--- config.mk ---
export PLATFORM = asap7
export DESIGN_NAME = bcd_count_ctrl
export DESIGN_NICKNAME = d
export VERILOG_FILES = /design/src/rtl/bcd_ctrl_pkg.sv /design/src/rtl/bcd_digit.sv /design/src/rtl/bcd_count_ctrl.sv
export SDC_FILE = /design/constraint.sdc
export NUM_CORES = 1
export LEC_CHECK = 0
export BUFFER_PORTS_ARGS = -buffer_cell BUFx2_ASAP7_75t_R
export CORE_UTILIZATION = 60
export CORNER = BC
export DETAILED_ROUTE_END_ITERATION = 6
export GPL_ROUTABILITY_DRIVEN = 0
export GPL_TIMING_DRIVEN = 0
export PLACE_DENSITY = 0.84
export REMOVE_ABC_BUFFERS = 1
export SKIP_LAST_GASP = 1
export SLEW_MARGIN = 40
export SYNTH_ARGS = -nofsm -noshare
export SYNTH_HDL_FRONTEND = slang
export SYNTH_HIERARCHICAL = 1
export SYNTH_MINIMUM_KEEP_SIZE = 0
export SYNTH_SLANG_ARGS = --single-unit
--- constraint.sdc ---
# times in ps, capacitances in fF
create_clock -name clk -period 922 [get_ports clk]
set_input_delay 184.4 -clock clk [delete_from_list [all_inputs] [get_ports clk]]
set_output_delay 184.4 -clock clk [all_outputs]
set_load 0.5 [all_outputs]
--- src/rtl/bcd_ctrl_pkg.sv ---
// Shared constants for the BCD count controller: opcodes, FSM encoding and
// BCD digit limits, plus a digit validity helper.
package bcd_ctrl_pkg;

    localparam int           DIGIT_W   = 4;
    localparam logic [3:0]   DIGIT_MAX = 4'd9;

    localparam logic [1:0]   OP_CLEAR  = 2'b00;
    localparam logic [1:0]   OP_LOAD   = 2'b01;
    localparam logic [1:0]   OP_START  = 2'b10;
    localparam logic [1:0]   OP_STOP   = 2'b11;

    typedef enum logic [1:0] {
        ST_IDLE = 2'b00,
        ST_RUN  = 2'b01,
        ST_HOLD = 2'b10
    } state_t;

    function automatic logic digit_ok(input logic [DIGIT_W-1:0] d);
        return (d <= DIGIT_MAX);
    endfunction

endpackage

--- src/rtl/bcd_digit.sv ---
// One BCD digit: parallel load, up/down step with wrap, and a combinational
// carry/borrow out that enables the next more-significant digit.
module bcd_digit
    import bcd_ctrl_pkg::*;
(
    input  logic               clk,
    input  logic               resetn,
    input  logic               en,
    input  logic               up,
    input  logic               load,
    input  logic [DIGIT_W-1:0] d,
    output logic [DIGIT_W-1:0] q,
    output logic [DIGIT_W-1:0] q_next,
    output logic               co
);

    logic [DIGIT_W-1:0] r_q;
    logic [DIGIT_W-1:0] w_next;

    always_comb begin
        w_next = r_q;
        if (load) begin
            w_next = d;
        end else if (en) begin
            if (up) begin
                w_next = (r_q == DIGIT_MAX) ? '0 : DIGIT_W'(r_q + 4'd1);
            end else begin
                w_next = (r_q == '0) ? DIGIT_MAX : DIGIT_W'(r_q - 4'd1);
            end
        end
    end

    // Carry/borrow only when this digit is actually stepping across its limit.
    assign co     = en && (up ? (r_q == DIGIT_MAX) : (r_q == '0));
    assign q      = r_q;
    assign q_next = w_next;

    always_ff @(posedge clk or negedge resetn) begin
        if (!resetn) begin
            r_q <= '0;
        end else begin
            r_q <= w_next;
        end
    end

endmodule

--- src/rtl/bcd_count_ctrl.sv ---
// Command-driven multi-digit BCD up/down counter with a target compare,
// IDLE/RUN/HOLD control FSM, one-cycle done pulse and sticky error flag.
module bcd_count_ctrl
    import bcd_ctrl_pkg::*;
#(
    parameter int NDIG = 4
) (
    input  logic                    clk,
    input  logic                    resetn,
    input  logic                    cmd_valid,
    output logic                    cmd_ready,
    input  logic [1:0]              cmd_op,
    input  logic [NDIG*DIGIT_W-1:0] cmd_data,
    input  logic                    cmd_up,
    input  logic                    tick,
    output logic [NDIG*DIGIT_W-1:0] count,
    output logic                    running,
    output logic                    done,
    output logic                    err
);

    localparam int W = NDIG * DIGIT_W;

    state_t         r_state;
    state_t         w_state_next;
    logic [W-1:0]   r_target;
    logic           r_dir;
    logic           r_done;
    logic           r_err;
    logic           r_ready;

    logic           w_accept;
    logic [NDIG-1:0] w_dig_ok;
    logic           w_data_ok;
    logic           w_clear;
    logic           w_load;
    logic           w_start;
    logic           w_stop;
    logic           w_reject;
    logic           w_step;
    logic           w_hit;
    logic           w_digit_load;
    logic [NDIG:0]  w_carry;
    logic           w_unused_wrap;
    logic [W-1:0]   w_count;
    logic [W-1:0]   w_count_next;

    assign w_accept  = cmd_valid && r_ready;
    assign w_data_ok = &w_dig_ok;

    assign w_clear  = w_accept && (cmd_op == OP_CLEAR);
    assign w_load   = w_accept && (cmd_op == OP_LOAD)  && w_data_ok;
    assign w_start  = w_accept && (cmd_op == OP_START) && w_data_ok;
    assign w_stop   = w_accept && (cmd_op == OP_STOP);
    assign w_reject = w_accept && ((cmd_op == OP_LOAD) || (cmd_op == OP_START)) && !w_data_ok;

    // Any handshake, even a rejected or no-op one, swallows a same-cycle tick.
    assign w_step       = (r_state == ST_RUN) && tick && !w_accept;
    assign w_digit_load = w_clear || w_load;
    assign w_carry[0]   = w_step;
    assign w_unused_wrap = w_carry[NDIG];

    genvar gi;
    generate
        for (gi = 0; gi < NDIG; gi++) begin : g_digit
            assign w_dig_ok[gi] = digit_ok(cmd_data[gi*DIGIT_W +: DIGIT_W]);

            bcd_digit u_digit (
                .clk    (clk),
                .resetn (resetn),
                .en     (w_carry[gi]),
                .up     (r_dir),
                .load   (w_digit_load),
                .d      (w_clear ? '0 : cmd_data[gi*DIGIT_W +: DIGIT_W]),
                .q      (w_count[gi*DIGIT_W +: DIGIT_W]),
                .q_next (w_count_next[gi*DIGIT_W +: DIGIT_W]),
                .co     (w_carry[gi+1])
            );
        end
    endgenerate

    // Compare against the post-step value so done coincides with count == target.
    assign w_hit = w_step && (w_count_next == r_target);

    always_comb begin
        w_state_next = r_state;
        if (w_clear) begin
            w_state_next = ST_IDLE;
        end else if (w_start) begin
            w_state_next = ST_RUN;
        end else if (w_stop && (r_state == ST_RUN)) begin
            w_state_next = ST_HOLD;
        end else if (w_hit) begin
            w_state_next = ST_IDLE;
        end
    end

    always_ff @(posedge clk or negedge resetn) begin
        if (!resetn) begin
            r_state  <= ST_IDLE;
            r_target <= '0;
            r_dir    <= 1'b1;
            r_done   <= 1'b0;
            r_err    <= 1'b0;
            r_ready  <= 1'b0;
        end else begin
            r_state <= w_state_next;
            r_done  <= w_hit;
            r_ready <= !w_accept;
            if (w_start) begin
                r_target <= cmd_data;
                r_dir    <= cmd_up;
            end
            if (w_clear) begin
                r_err <= 1'b0;
            end else if (w_reject) begin
                r_err <= 1'b1;
            end
        end
    end

    assign count     = w_count;
    assign running   = (r_state == ST_RUN);
    assign done      = r_done;
    assign err       = r_err;
    assign cmd_ready = r_ready;

endmodule

== After elaboration in Yosys (flattened, before gate mapping) ==
Index checks and enable logic that the tools add are counted.

* Add/subtract/negate cells: 8
* $lt $le $gt $ge: 4
* Eq/ne operators: 9
* Muxes and demuxes: 33
* Reduce and logical (&&, ||, !) cells: 28

{| class="wikitable"
|+ Operators by type and width
! kind !! count
|-
| $mux W4 || 24
|-
| $add A4 B1 Y4 const B || 4
|-
| $eq A16 B16 Y1 || 1
|-
| $eq A4 B4 Y1 const B || 4
|-
| $le A4 B4 Y1 const B || 4
|-
| $logic_and A1 B1 Y1 || 16
|-
| $logic_not A4 Y1 || 4
|-
| $sub A4 B1 Y4 const B || 4
|-
| $mux W2 || 4
|-
| $mux W1 || 5
|-
| $eq A2 B1 Y1 const B || 2
|-
| $eq A2 B2 Y1 const B || 2
|-
| $reduce_and A4 Y1 || 1
|-
| $reduce_bool A4 Y1 || 1
|-
| $logic_not A1 Y1 || 2
|-
| $logic_not A2 Y1 || 1
|-
| $logic_or A1 B1 Y1 || 2
|-
| $reduce_bool A2 Y1 || 1
|}

* Flip-flop bits (word level): 38
* Input port bits: 23
* Output and inout port bits: 20
* Logic and storage cells: 92

== Logic depth before layout (Yosys ltp) ==
Gate-level depths: netlist (run 1).

* Depth after elaboration: 14
* Depth in mapped cells: 20
* Mapped depth without buffers: 16

== Cells and area by module ==
The synthesis (run 1) kept the hierarchy.

{| class="wikitable"
|+ By module, submodules not included
! module !! instances !! cells each !! area each (µm²) !! seq. area each (µm²)
|-
| bcd_digit || 4 || 48 || 5.832 || 1.516
|-
| bcd_count_ctrl || 1 || 131 || 19.523 || 8.340
|}

== Worst setup path after synthesis (run 1) ==
Ideal clock, no wire load.

* Path type: input to register
* Start: input cmd_valid
* End: register r_done, in the netlist done
* Setup time: 14.8 ps
* Arrival: 551.9 ps
* Required time: 907.2 ps
* Path slack: 355.3 ps
* Stages on the path: 19
* Path buffers: 4
* Path through: NAND2x1 > AND3x1 > BUFx2 > AND2x2 > AND3x1 > BUFx2 > AND2x2 > AND3x1 > BUFx2 > AND2x2 > AND3x1 > BUFx2 > XNOR2x2 > AO21x1 > XOR2x2 > AND4x1 > AND3x1 > NAND3x1 > INVx1

* Word-level cells in the longest chain between the ends: 10
* Elaborated cells between the ends (all ways): 24
* Classes of those cells: eq/ne: 1; mux: 12; reduce/logical: 11

{| class="wikitable"
|+ RTL lines
! element !! line !! text
|-
| from (decl) || bcd_count_ctrl.sv:10 || <nowiki>input logic cmd_valid,</nowiki>
|-
| $logic_and A1 B1 Y1 || bcd_count_ctrl.sv:48 || <nowiki>assign w_accept = cmd_valid && r_ready;</nowiki>
|-
| $logic_not A1 Y1 || bcd_count_ctrl.sv:58 || <nowiki>assign w_step = (r_state == ST_RUN) && tick && !w_accept;</nowiki>
|-
| $logic_and A1 B1 Y1 || bcd_count_ctrl.sv:58 ||
|-
| via w_carry[0] || bcd_count_ctrl.sv:43 || <nowiki>logic [NDIG:0] w_carry;</nowiki>
|-
| $logic_and A1 B1 Y1 || bcd_digit.sv:34 || <nowiki>assign co = en && (up ? (r_q == DIGIT_MAX) : (r_q == '0));</nowiki>
|-
| via w_carry[1] || bcd_count_ctrl.sv:43 ||
|-
| $logic_and A1 B1 Y1 || bcd_digit.sv:34 ||
|-
| via w_carry[2] || bcd_count_ctrl.sv:43 ||
|-
| $logic_and A1 B1 Y1 || bcd_digit.sv:34 ||
|-
| via w_carry[3] || bcd_count_ctrl.sv:43 ||
|-
| $mux W4 || bcd_digit.sv:24 || <nowiki>end else if (en) begin</nowiki>
|-
| $mux W4 || bcd_digit.sv:22 || <nowiki>if (load) begin</nowiki>
|-
| via w_count_next[12] || bcd_count_ctrl.sv:46 || <nowiki>logic [W-1:0] w_count_next;</nowiki>
|-
| $eq A16 B16 Y1 || bcd_count_ctrl.sv:83 || <nowiki>assign w_hit = w_step && (w_count_next == r_target);</nowiki>
|-
| $logic_and A1 B1 Y1 || bcd_count_ctrl.sv:83 ||
|-
| via w_hit || bcd_count_ctrl.sv:41 || <nowiki>logic w_hit;</nowiki>
|-
| to (signal assigned) || bcd_count_ctrl.sv:108 || <nowiki>r_done <= w_hit;</nowiki>
|-
| to (decl) || bcd_count_ctrl.sv:28 || <nowiki>logic r_done;</nowiki>
|}

The timed path passes the listed nets, and every way through them passes these cells.
A chain may end at the register's enable or synchronous reset.

== Worst setup path in the final report (run 1) ==
Same ends and word-level chain as after synthesis.

==> results of run 1 <==
path summary, 6_finish.rpt:
| kind | startpoint | end | depth (start not counted) | slack (ps) |
|---|---|---|---|---|
| max | cmd_valid | done$_DFF_PN0_ | 16 | 339 |
| min | r_state[1]$_DFFE_PN0P_ | r_state[1]$_DFFE_PN0P_ | 2 | 52 |
| max reg2reg | r_dir$_DFFE_PN1P_ | r_state[0]$_DFFE_PN0P_ | 16 | 424 |
| min reg2reg | r_state[1]$_DFFE_PN0P_ | r_state[1]$_DFFE_PN0P_ | 2 | 52 |
| max in group asynchronous | resetn | r_dir$_DFFE_PN1P_ | 1 | 711 |
| min in group asynchronous | resetn | g_digit[2].u_digit/q[3]$_DFF_PN0_ | 1 | 161 |
placed cells by master, fill, tap and decap left out, types with 8 or more instances in the layout:
| cell type | instances |
|---|---|
| INVx1 | 22 |
| AND3x1 | 16 |
| AND2x2 | 29 |
| OA21x2 | 11 |
| NOR2x1 | 16 |
| AO21x1 | 29 |
| INVx2 | 9 |
| OR3x1 | 8 |
| AND4x1 | 9 |
| OAI21x1 | 12 |
| DFFASRHQNx1 | 38 |
| NAND2x1 | 14 |
| XOR2x2 | 16 |
| OR2x2 | 8 |
| TIEHIx1 | 38 |
| AO21x2 | 16 |
| BUFx2 | 47 |
layer usage:
metal,part of all wire [%],up-vias
M7,0,-
M6,0,0
M5,3.3,0
M4,9.7,33
M3,51,174
M2,36,1653
M1,-,1172
state kept, by name, summed over array words and instances, names as in the netlist:
signal / count
err: 1
g_digit.u_digit/q: 16
done: 1
cmd_ready: 1
r_state: 2
r_dir: 1
r_target: 16
area by class of cell:
class,count,area [um2],area share [%]
clock buffers,7,0.773,1.62
clock inverters,1,0.0875,0.183
inverters,39,2.25,4.71
multi-input cells,222,23.7,49.7
flip-flops and latches,38,14.4,30.2
well taps,60,1.75,3.67
tie cells,38,1.66,3.49
repair buffers,42,3.06,6.42
power groups by stage:
stage                     Combinational, mW  Clock, mW  Sequential [mW]
after floorplan                       0.121          0            0.103
after global placement                0.143          0            0.105
after detailed placement              0.144          0            0.106
after CTS                             0.145     0.0424            0.104
after global routing                  0.151     0.0442            0.105
final                                 0.145     0.0425            0.104
worst min-delay path, stage by stage (launching register included):
cell         delay (ps)
DFFASRHQNx1          43
INVx1                 8
AO21x1               16
through the flow:
step                hold slack, ps  cells
CTS                           51.4    447
detailed placement            50.6    439
global placement              49.9    439
global route                  53.2    447
finish                        51.5    447
floorplan                     48.2    337
==> results.ini, run 1 <==
[timing]
period_needed_ps = 583
slew_viol_final = 0
clock-skew-final_ps = 3.85
finalCritPeriodShare_pct = 63.2
max_freq_mhz = 1720
finalSetupTns_ps = 0
timing.final.ws_setup_ps = 339
max_slew.worst_pin.slew_ps = 184
rsz0062_at_grt = false
maxSlewHeadroom_pct = 42.5
finalSetupViolCount = 0
hold_viol_final = 0

[power_and_ir_drop]
p_switching_mw = 0.109
p_per_area_nw_per_um2 = 6110
netSwitchingFraction_pct = 37.3
combPwrFrac_pct = 49.7
peakVddDrop_mv = 1.19
internal_power_mw = 0.183
power_frac_seq_pct = 35.7
clockPowerShare_pct = 14.6
leakagePower_nw = 25.9
total_power_mw = 0.291

[global_route]
track_usage_pct = 9.10
grt_pass1_wl_um = 1310
m2_usage_pct = 20.7
grt_overflow_total = 0
grt_pass1_vias = 2841
busiest_layer = M2
grt_util_m4_pct = 2.37
grtUsagem3_pct = 18.6
grt_max_degree = 39

[cts]
cts_setup_buffers = 0
cts-buffers-inserted = 5
ctsHoldBuffers = 0
h-tree-depth = 2
root_buffer = BUFx2
clockBufferDepth = 2
ctsResizeCount = 0
clk_pin_slew_ps = 29
clk_latency_ps = 40
cts_tree = done
cts_num_sinks = 38

[worst_setup_path]
worst-path-buf-inv = 2
critPathArrivalTime_ps = 609
critPathKind = in2reg
crit_required_ps = 948
worstSetupEndpointType = flop
cpPeakStageDelay_ps = 48
crit_fanout = 8
critical_path.top_delay_family = simple AND/OR/NAND/NOR gates
start_kind = primary input
path_cells = BUFx2 > NAND2x1 > AND3x1 > AND2x2 > AND3x1 > AND2x2 > AND3x1 > AND2x2 > AND3x1 > XNOR2x2 > AO21x1 > XOR2x2 > AND4x1 > AND3x1 > NAND3x1 > INVx1
crit_top_cell = AND3x1
slowest_stage = AND3x1

[floorplan]
start_util_pct = 62.8
row_count = 30
dieArea_um2 = 109
die_width_um = 10.4
core_um2 = 67.8
io_pins = 43
die_h_um = 10.4

[synth]
yosysWarnings = 36
syn_inst = 320
syn_area_um2 = 42.6
postSynthAreaPerCell_um2 = 0.133

[place]
dp_hpwl_um = 592
placed_area_um2 = 46.8
portBuffers = 42
post-place-ws_ps = 302

[finish]
final_nets = 409
layout-drive-gt1-share_pct = 41.1
fillers = 386
area.growth.synth_to_final_pct = 11.9
post-route-util_pct = 70.3
fin_area_um2 = 47.7
antenna_cells = 0

[job]
maxCapViolations = 0

[detailed_routing]
wirelength_um = 793
num_vias = 3032
dr.pass1.iters = 3
wl_per_cell_um = 1.77
drc = 0
post_drt_via_cell_ratio = 6.78
dr_wl_m4_um = 77
final_antenna_net_count = 0
drt_iter0_markers = 59
wl_m3_um = 403
wl_m2_um = 286

[run_status]
status = finished, final reports clean

[min_path]
hp-class = reg2reg

No activity file was read; power rests on OpenSTA's default activity.
==> run 2: changes to the inputs <==
- CORE_UTILIZATION: 60 -> 59
- PLACE_DENSITY: 0.84 -> 0.83
- clock period: 922 -> 540 ps (I/O delays scaled with it)
==> results.ini, run 2 (same netlist as run 1, synthesis figures left out) <==
[timing]
finalSetupViolCount = 0  ; unchanged
max_freq_mhz = 1970
maxSlewHeadroom_pct = 45.6  ; was 42.5%
timing.final.ws_setup_ps = 31.3  ; was 339 ps
clock-skew-final_ps = 2.95  ; was 3.85 ps
rsz0062_at_grt = false  ; unchanged
period_needed_ps = 509
finalCritPeriodShare_pct = 94.2
hold_viol_final = 0  ; unchanged
slew_viol_final = 0  ; unchanged
max_slew.worst_pin.slew_ps = 174  ; was 184 ps
finalSetupTns_ps = 0  ; unchanged

[detailed_routing]
final_antenna_net_count = 0  ; unchanged
drt_iter0_markers = 108  ; was 59
post_drt_via_cell_ratio = 6.86  ; was 6.78
wirelength_um = 799  ; was 793 um
drc = 0  ; unchanged
dr.pass1.iters = 4  ; was 3
num_vias = 3067  ; was 3032
wl_per_cell_um = 1.79  ; was 1.77 um

[finish]
fillers = 357  ; was 386
layout_common_cells = BUFx2 (47), DFFASRHQNx1 (38), TIEHIx1 (38)  ; unchanged
fin_area_um2 = 47.4  ; was 47.7 um2
multi_input_area_um2 = 23.7  ; unchanged
regArea_um2 = 14.4  ; unchanged
area.growth.synth_to_final_pct = 11.3  ; was 11.9%
final_common_cell = BUFx2  ; unchanged
post-route-util_pct = 67.2  ; was 70.3%
antenna_cells = 0  ; unchanged
layout-drive-gt1-share_pct = 40.8  ; was 41.1%
final_nets = 409  ; unchanged

[floorplan]
die_width_um = 10.5  ; was 10.4 um
start_util_pct = 60.4  ; was 62.8%
row_count = 31  ; was 30
die_h_um = 10.5  ; was 10.4 um
dieArea_um2 = 110  ; was 109 um2
core_um2 = 70.5  ; was 67.8 um2
io_pins = 43  ; unchanged

[worst_setup_path]
r2r-start = r_dir$_DFFE_PN1P_  ; unchanged
regToRegEndpoint = done$_DFF_PN0_  ; was r_state[0]$_DFFE_PN0P_
crit_required_ps = 564  ; was 948 ps
critPathCapture = done$_DFF_PN0_  ; unchanged
critPathKind = in2reg  ; unchanged
startpoint = cmd_valid  ; unchanged
worstSetupEndpointType = flop  ; unchanged
rr_worst_depth = 16  ; unchanged
start_kind = primary input  ; unchanged
critPathArrivalTime_ps = 533  ; was 609 ps
crit_fanout = 8  ; unchanged
ff2ff_setup_slack_ps = 34  ; was 424 ps

[cts]
cts_setup_buffers = 0  ; unchanged
clk_latency_ps = 38  ; was 40 ps
ctsHoldBuffers = 0  ; unchanged
clk_pin_slew_ps = 23  ; was 29 ps
cts_tree = done  ; unchanged
cts_num_sinks = 38  ; unchanged
h-tree-depth = 2  ; unchanged
cts-buffers-inserted = 5  ; unchanged
root_buffer = BUFx2  ; unchanged
ctsResizeCount = 0  ; unchanged
clockBufferDepth = 2  ; unchanged

[place]
dp_hpwl_um = 612  ; was 592 um
portBuffers = 42  ; unchanged
placed_area_um2 = 46.9  ; was 46.8 um2
post-place-ws_ps = -3.83  ; was 302 ps

[min_path]
whs_path_depth = 2  ; unchanged
hp-class = reg2reg  ; unchanged

[power_and_ir_drop]
leakagePower_nw = 25.6  ; was 25.9 nW
power_frac_seq_pct = 37.3  ; was 35.7%
combPwrFrac_pct = 51.6  ; was 49.7%
clockPowerShare_pct = 11.1  ; was 14.6%
netSwitchingFraction_pct = 37.8  ; was 37.3%
peakVddDrop_mv = 2.09  ; was 1.19 mV
p_per_area_nw_per_um2 = 10100  ; was 6110 nW/um2
total_power_mw = 0.479  ; was 0.291 mW
internal_power_mw = 0.298  ; was 0.183 mW
p_switching_mw = 0.181  ; was 0.109 mW

[job]
maxCapViolations = 0  ; unchanged

[global_route]
grt_max_degree = 39  ; unchanged
grt_pass1_vias = 2872  ; was 2841
grt_overflow_total = 0  ; unchanged
grt_pass1_wl_um = 1300  ; was 1310 um
track_usage_pct = 8.91  ; was 9.10%

[run_status]
status = finished, final reports clean  ; unchanged

run 2: changes by cell type in the layout (fill, tap and decap cells not counted):
cell    delta
BUFx12     -1
INVx4      -1
run 2: power groups by stage:
stage                     sequential (mW)  clock, mW  combinational [mW]
after floorplan                     0.176          0               0.206
after global placement              0.180          0               0.243
after detailed placement            0.181          0               0.245
after CTS                           0.178     0.0532               0.246
after global routing                0.181     0.0562               0.257
final                               0.179     0.0532               0.247
run 2: worst min-delay path by stage:
stage / startpoint / endpoint / slack, ps
finish: err$_DFFE_PN0P_ / err$_DFFE_PN0P_ / 51
global placement: err$_DFFE_PN0P_ / err$_DFFE_PN0P_ / 50
global route: err$_DFFE_PN0P_ / err$_DFFE_PN0P_ / 53
CTS: err$_DFFE_PN0P_ / err$_DFFE_PN0P_ / 51
detailed placement: err$_DFFE_PN0P_ / err$_DFFE_PN0P_ / 50
floorplan: err$_DFFE_PN0P_ / err$_DFFE_PN0P_ / 48
run 2: cell type report:
cell class	count	area share (%)
clock buffers	6	1.14
inverters	39	4.74
multi-input cells	222	50.0
flip-flops and latches	38	30.4
well taps	62	3.81
tie cells	38	3.51
repair buffers	42	6.46
run 2: layer usage:
metal  wire (um)  vias to the layer above  track usage, %  share of wire (%)
M1             -                     1170               -                  -
M2           275                     1636            20.2                 34
M3           411                      232            18.5                 51
M4            88                       29            2.57                 11
M5            23                        0            2.10                2.9
M6             0                        0               0                  0
M7             0                        -               0                  0
run 2: metrics by stage:
step	hold slack (ps)	cells
after floorplan	48.2	337
after global placement	49.6	441
after detailed placement	50.4	441
after CTS	51.0	447
after global routing	52.9	447
final	50.8	447
run 2: critical path, stage by stage:
cell and delay (ps):
BUFx2 13, NAND2x1 19, AND3x1 48, AND2x2 25
AND3x1 40, AND2x2 25, AND3x1 39, AND2x2 24
AND3x1 40, XNOR2x2 33, AO21x1 18, XOR2x2 26
AND4x1 22, AND3x1 21, NAND3x1 12, INVx1 10
==> run 3: changes to the inputs <==
- CTS_BUF_LIST: default -> BUFx4_ASAP7_75t_R BUFx8_ASAP7_75t_R BUFx16f_ASAP7_75t_R
==> results.ini, run 3 (same netlist as run 1, synthesis figures left out) <==
[cts]
clk_latency_ps = 41  ; was 38 ps
cts_tree = done  ; unchanged
clk_pin_slew_ps = 16  ; was 23 ps
h-tree-depth = 2  ; unchanged
cts_num_sinks = 38  ; unchanged
cts_setup_buffers = 0  ; unchanged
cts-buffers-inserted = 5  ; unchanged
ctsResizeCount = 0  ; unchanged
root_buffer = BUFx4  ; was BUFx2
clockBufferDepth = 2  ; unchanged
ctsHoldBuffers = 0  ; unchanged

[floorplan]
io_pins = 43  ; unchanged
core_um2 = 70.5  ; unchanged
dieArea_um2 = 110  ; unchanged
die_width_um = 10.5  ; unchanged
die_h_um = 10.5  ; unchanged
start_util_pct = 60.4  ; unchanged
row_count = 31  ; unchanged

[global_route]
m2_usage_pct = 20.2  ; about the same
busiest_layer = M2  ; unchanged
grt_pass1_vias = 2872  ; unchanged
grt_max_degree = 39  ; unchanged
grt_pass1_wl_um = 1300  ; unchanged
grtUsagem3_pct = 18.5  ; unchanged
grt_util_m4_pct = 2.68  ; was 2.57%
grt_overflow_total = 0  ; unchanged
track_usage_pct = 8.95  ; was 8.91%

[detailed_routing]
drc = 0  ; unchanged
dr.pass1.iters = 4  ; unchanged
final_antenna_net_count = 0  ; unchanged
wl_per_cell_um = 1.80  ; was 1.79 um
drt_iter0_markers = 99  ; was 108
post_drt_via_cell_ratio = 6.91  ; was 6.86
num_vias = 3088  ; was 3067
wirelength_um = 805  ; was 799 um

[place]
portBuffers = 42  ; unchanged
dp_cells = 441  ; unchanged
placed_area_um2 = 46.9  ; unchanged
post-place-ws_ps = -3.83  ; unchanged
dp_hpwl_um = 612  ; unchanged

[finish]
antenna_cells = 0  ; unchanged
layout-drive-gt1-share_pct = 40.8  ; unchanged
final_common_cell = BUFx2  ; unchanged
fin_area_um2 = 47.6  ; was 47.4 um2
final_nets = 409  ; unchanged
layout_common_cells = BUFx2 (42), DFFASRHQNx1 (38), TIEHIx1 (38)  ; was BUFx2 (47), DFFASRHQNx1 (38), TIEHIx1 (38)
post-route-util_pct = 67.5  ; was 67.2%
final_cells = 447  ; unchanged
area.growth.synth_to_final_pct = 11.7  ; was 11.3%

[worst_setup_path]
worstSetupEndpointType = flop  ; unchanged
start_kind = flop  ; was primary input
crit_fanout = 24  ; was 8
critPathArrivalTime_ps = 531  ; was 533 ps
critPathKind = reg2reg  ; was in2reg
crit_required_ps = 568  ; was 564 ps

[timing]
clock-skew-final_ps = 2.13  ; was 2.95 ps
slew_viol_final = 0  ; unchanged
finalSetupViolCount = 0  ; unchanged
finalCritPeriodShare_pct = 93.2  ; was 94.2%
hold_viol_final = 0  ; unchanged
finalSetupTns_ps = 0  ; unchanged
rsz0062_at_grt = false  ; unchanged
period_needed_ps = 503  ; was 509 ps
maxSlewHeadroom_pct = 44.8  ; was 45.6%
max_slew.worst_pin.slew_ps = 177  ; was 174 ps
timing.final.ws_setup_ps = 36.5  ; was 31.3 ps
whs_ps = 50.8  ; about the same
max_freq_mhz = 1990  ; was 1970 MHz

[power_and_ir_drop]
p_per_area_nw_per_um2 = 10300  ; was 10100 nW/um2
total_power_mw = 0.490  ; was 0.479 mW
leakagePower_nw = 25.8  ; was 25.6 nW
peakVddDrop_mv = 2.23  ; was 2.09 mV

[job]
maxCapViolations = 0  ; unchanged

[min_path]
hp-class = reg2reg  ; unchanged

[run_status]
status = finished, final reports clean  ; unchanged

==> run 3: changes by cell type in the layout (fill, tap and decap cells not counted) <==
cell	previous run	this run
BUFx2	47	42
BUFx4	0	5
==> run 3: cell type report <==
cell class | count | area (um2)
inverters | 39 | 2.25
multi-input cells | 222 | 23.7
well taps | 62 | 1.81
tie cells | 38 | 1.66
repair buffers | 42 | 3.06
clock buffers | 6 | 0.685
flip-flops and latches | 38 | 14.4
fillers | 356 | 22.9
==> run 3: path summary, 6_finish.rpt <==
| check | start | end | slack (ps) | depth (start not counted) |
|---|---|---|---|---|
| max in group asynchronous | resetn | r_dir$_DFFE_PN1P_ | 393 | 1 |
| min reg2reg | err$_DFFE_PN0P_ | err$_DFFE_PN0P_ | 51 | 2 |
| min in group asynchronous | resetn | g_digit[0].u_digit/q[0]$_DFF_PN0_ | 85 | 1 |
| max | r_dir$_DFFE_PN1P_ | done$_DFF_PN0_ | 37 | 16 |
| max reg2reg | r_dir$_DFFE_PN1P_ | done$_DFF_PN0_ | 37 | 16 |
| min | err$_DFFE_PN0P_ | err$_DFFE_PN0P_ | 51 | 2 |
==> run 3: worst max-delay path: stages, from the launching register on <==
cell,delay (ps)
DFFASRHQNx1,45
INVx1,55
INVx2,26
AND3x1,22
AO21x1,12
AND3x1,39
AND2x2,24
AND3x1,39
AND2x2,24
AND3x1,39
XNOR2x2,33
AO21x1,18
XOR2x2,26
AND4x1,22
AND3x1,21
NAND3x1,12
INVx1,10
==> run 3: layer usage <==
metal / wire length (um) / share of wire [%]
M5: 23 / 2.9
M7: 0 / 0
M4: 90 / 11
M2: 279 / 35
M3: 411 / 51
M6: 0 / 0
==> run 3: report_power, final <==
group | internal (mW) | switching, mW | total (mW)
registers | 0.134 | 0.0449 | 0.179
logic | 0.144 | 0.104 | 0.248
clock network | 0.0306 | 0.0323 | 0.0629
total | 0.308 | 0.181 | 0.490
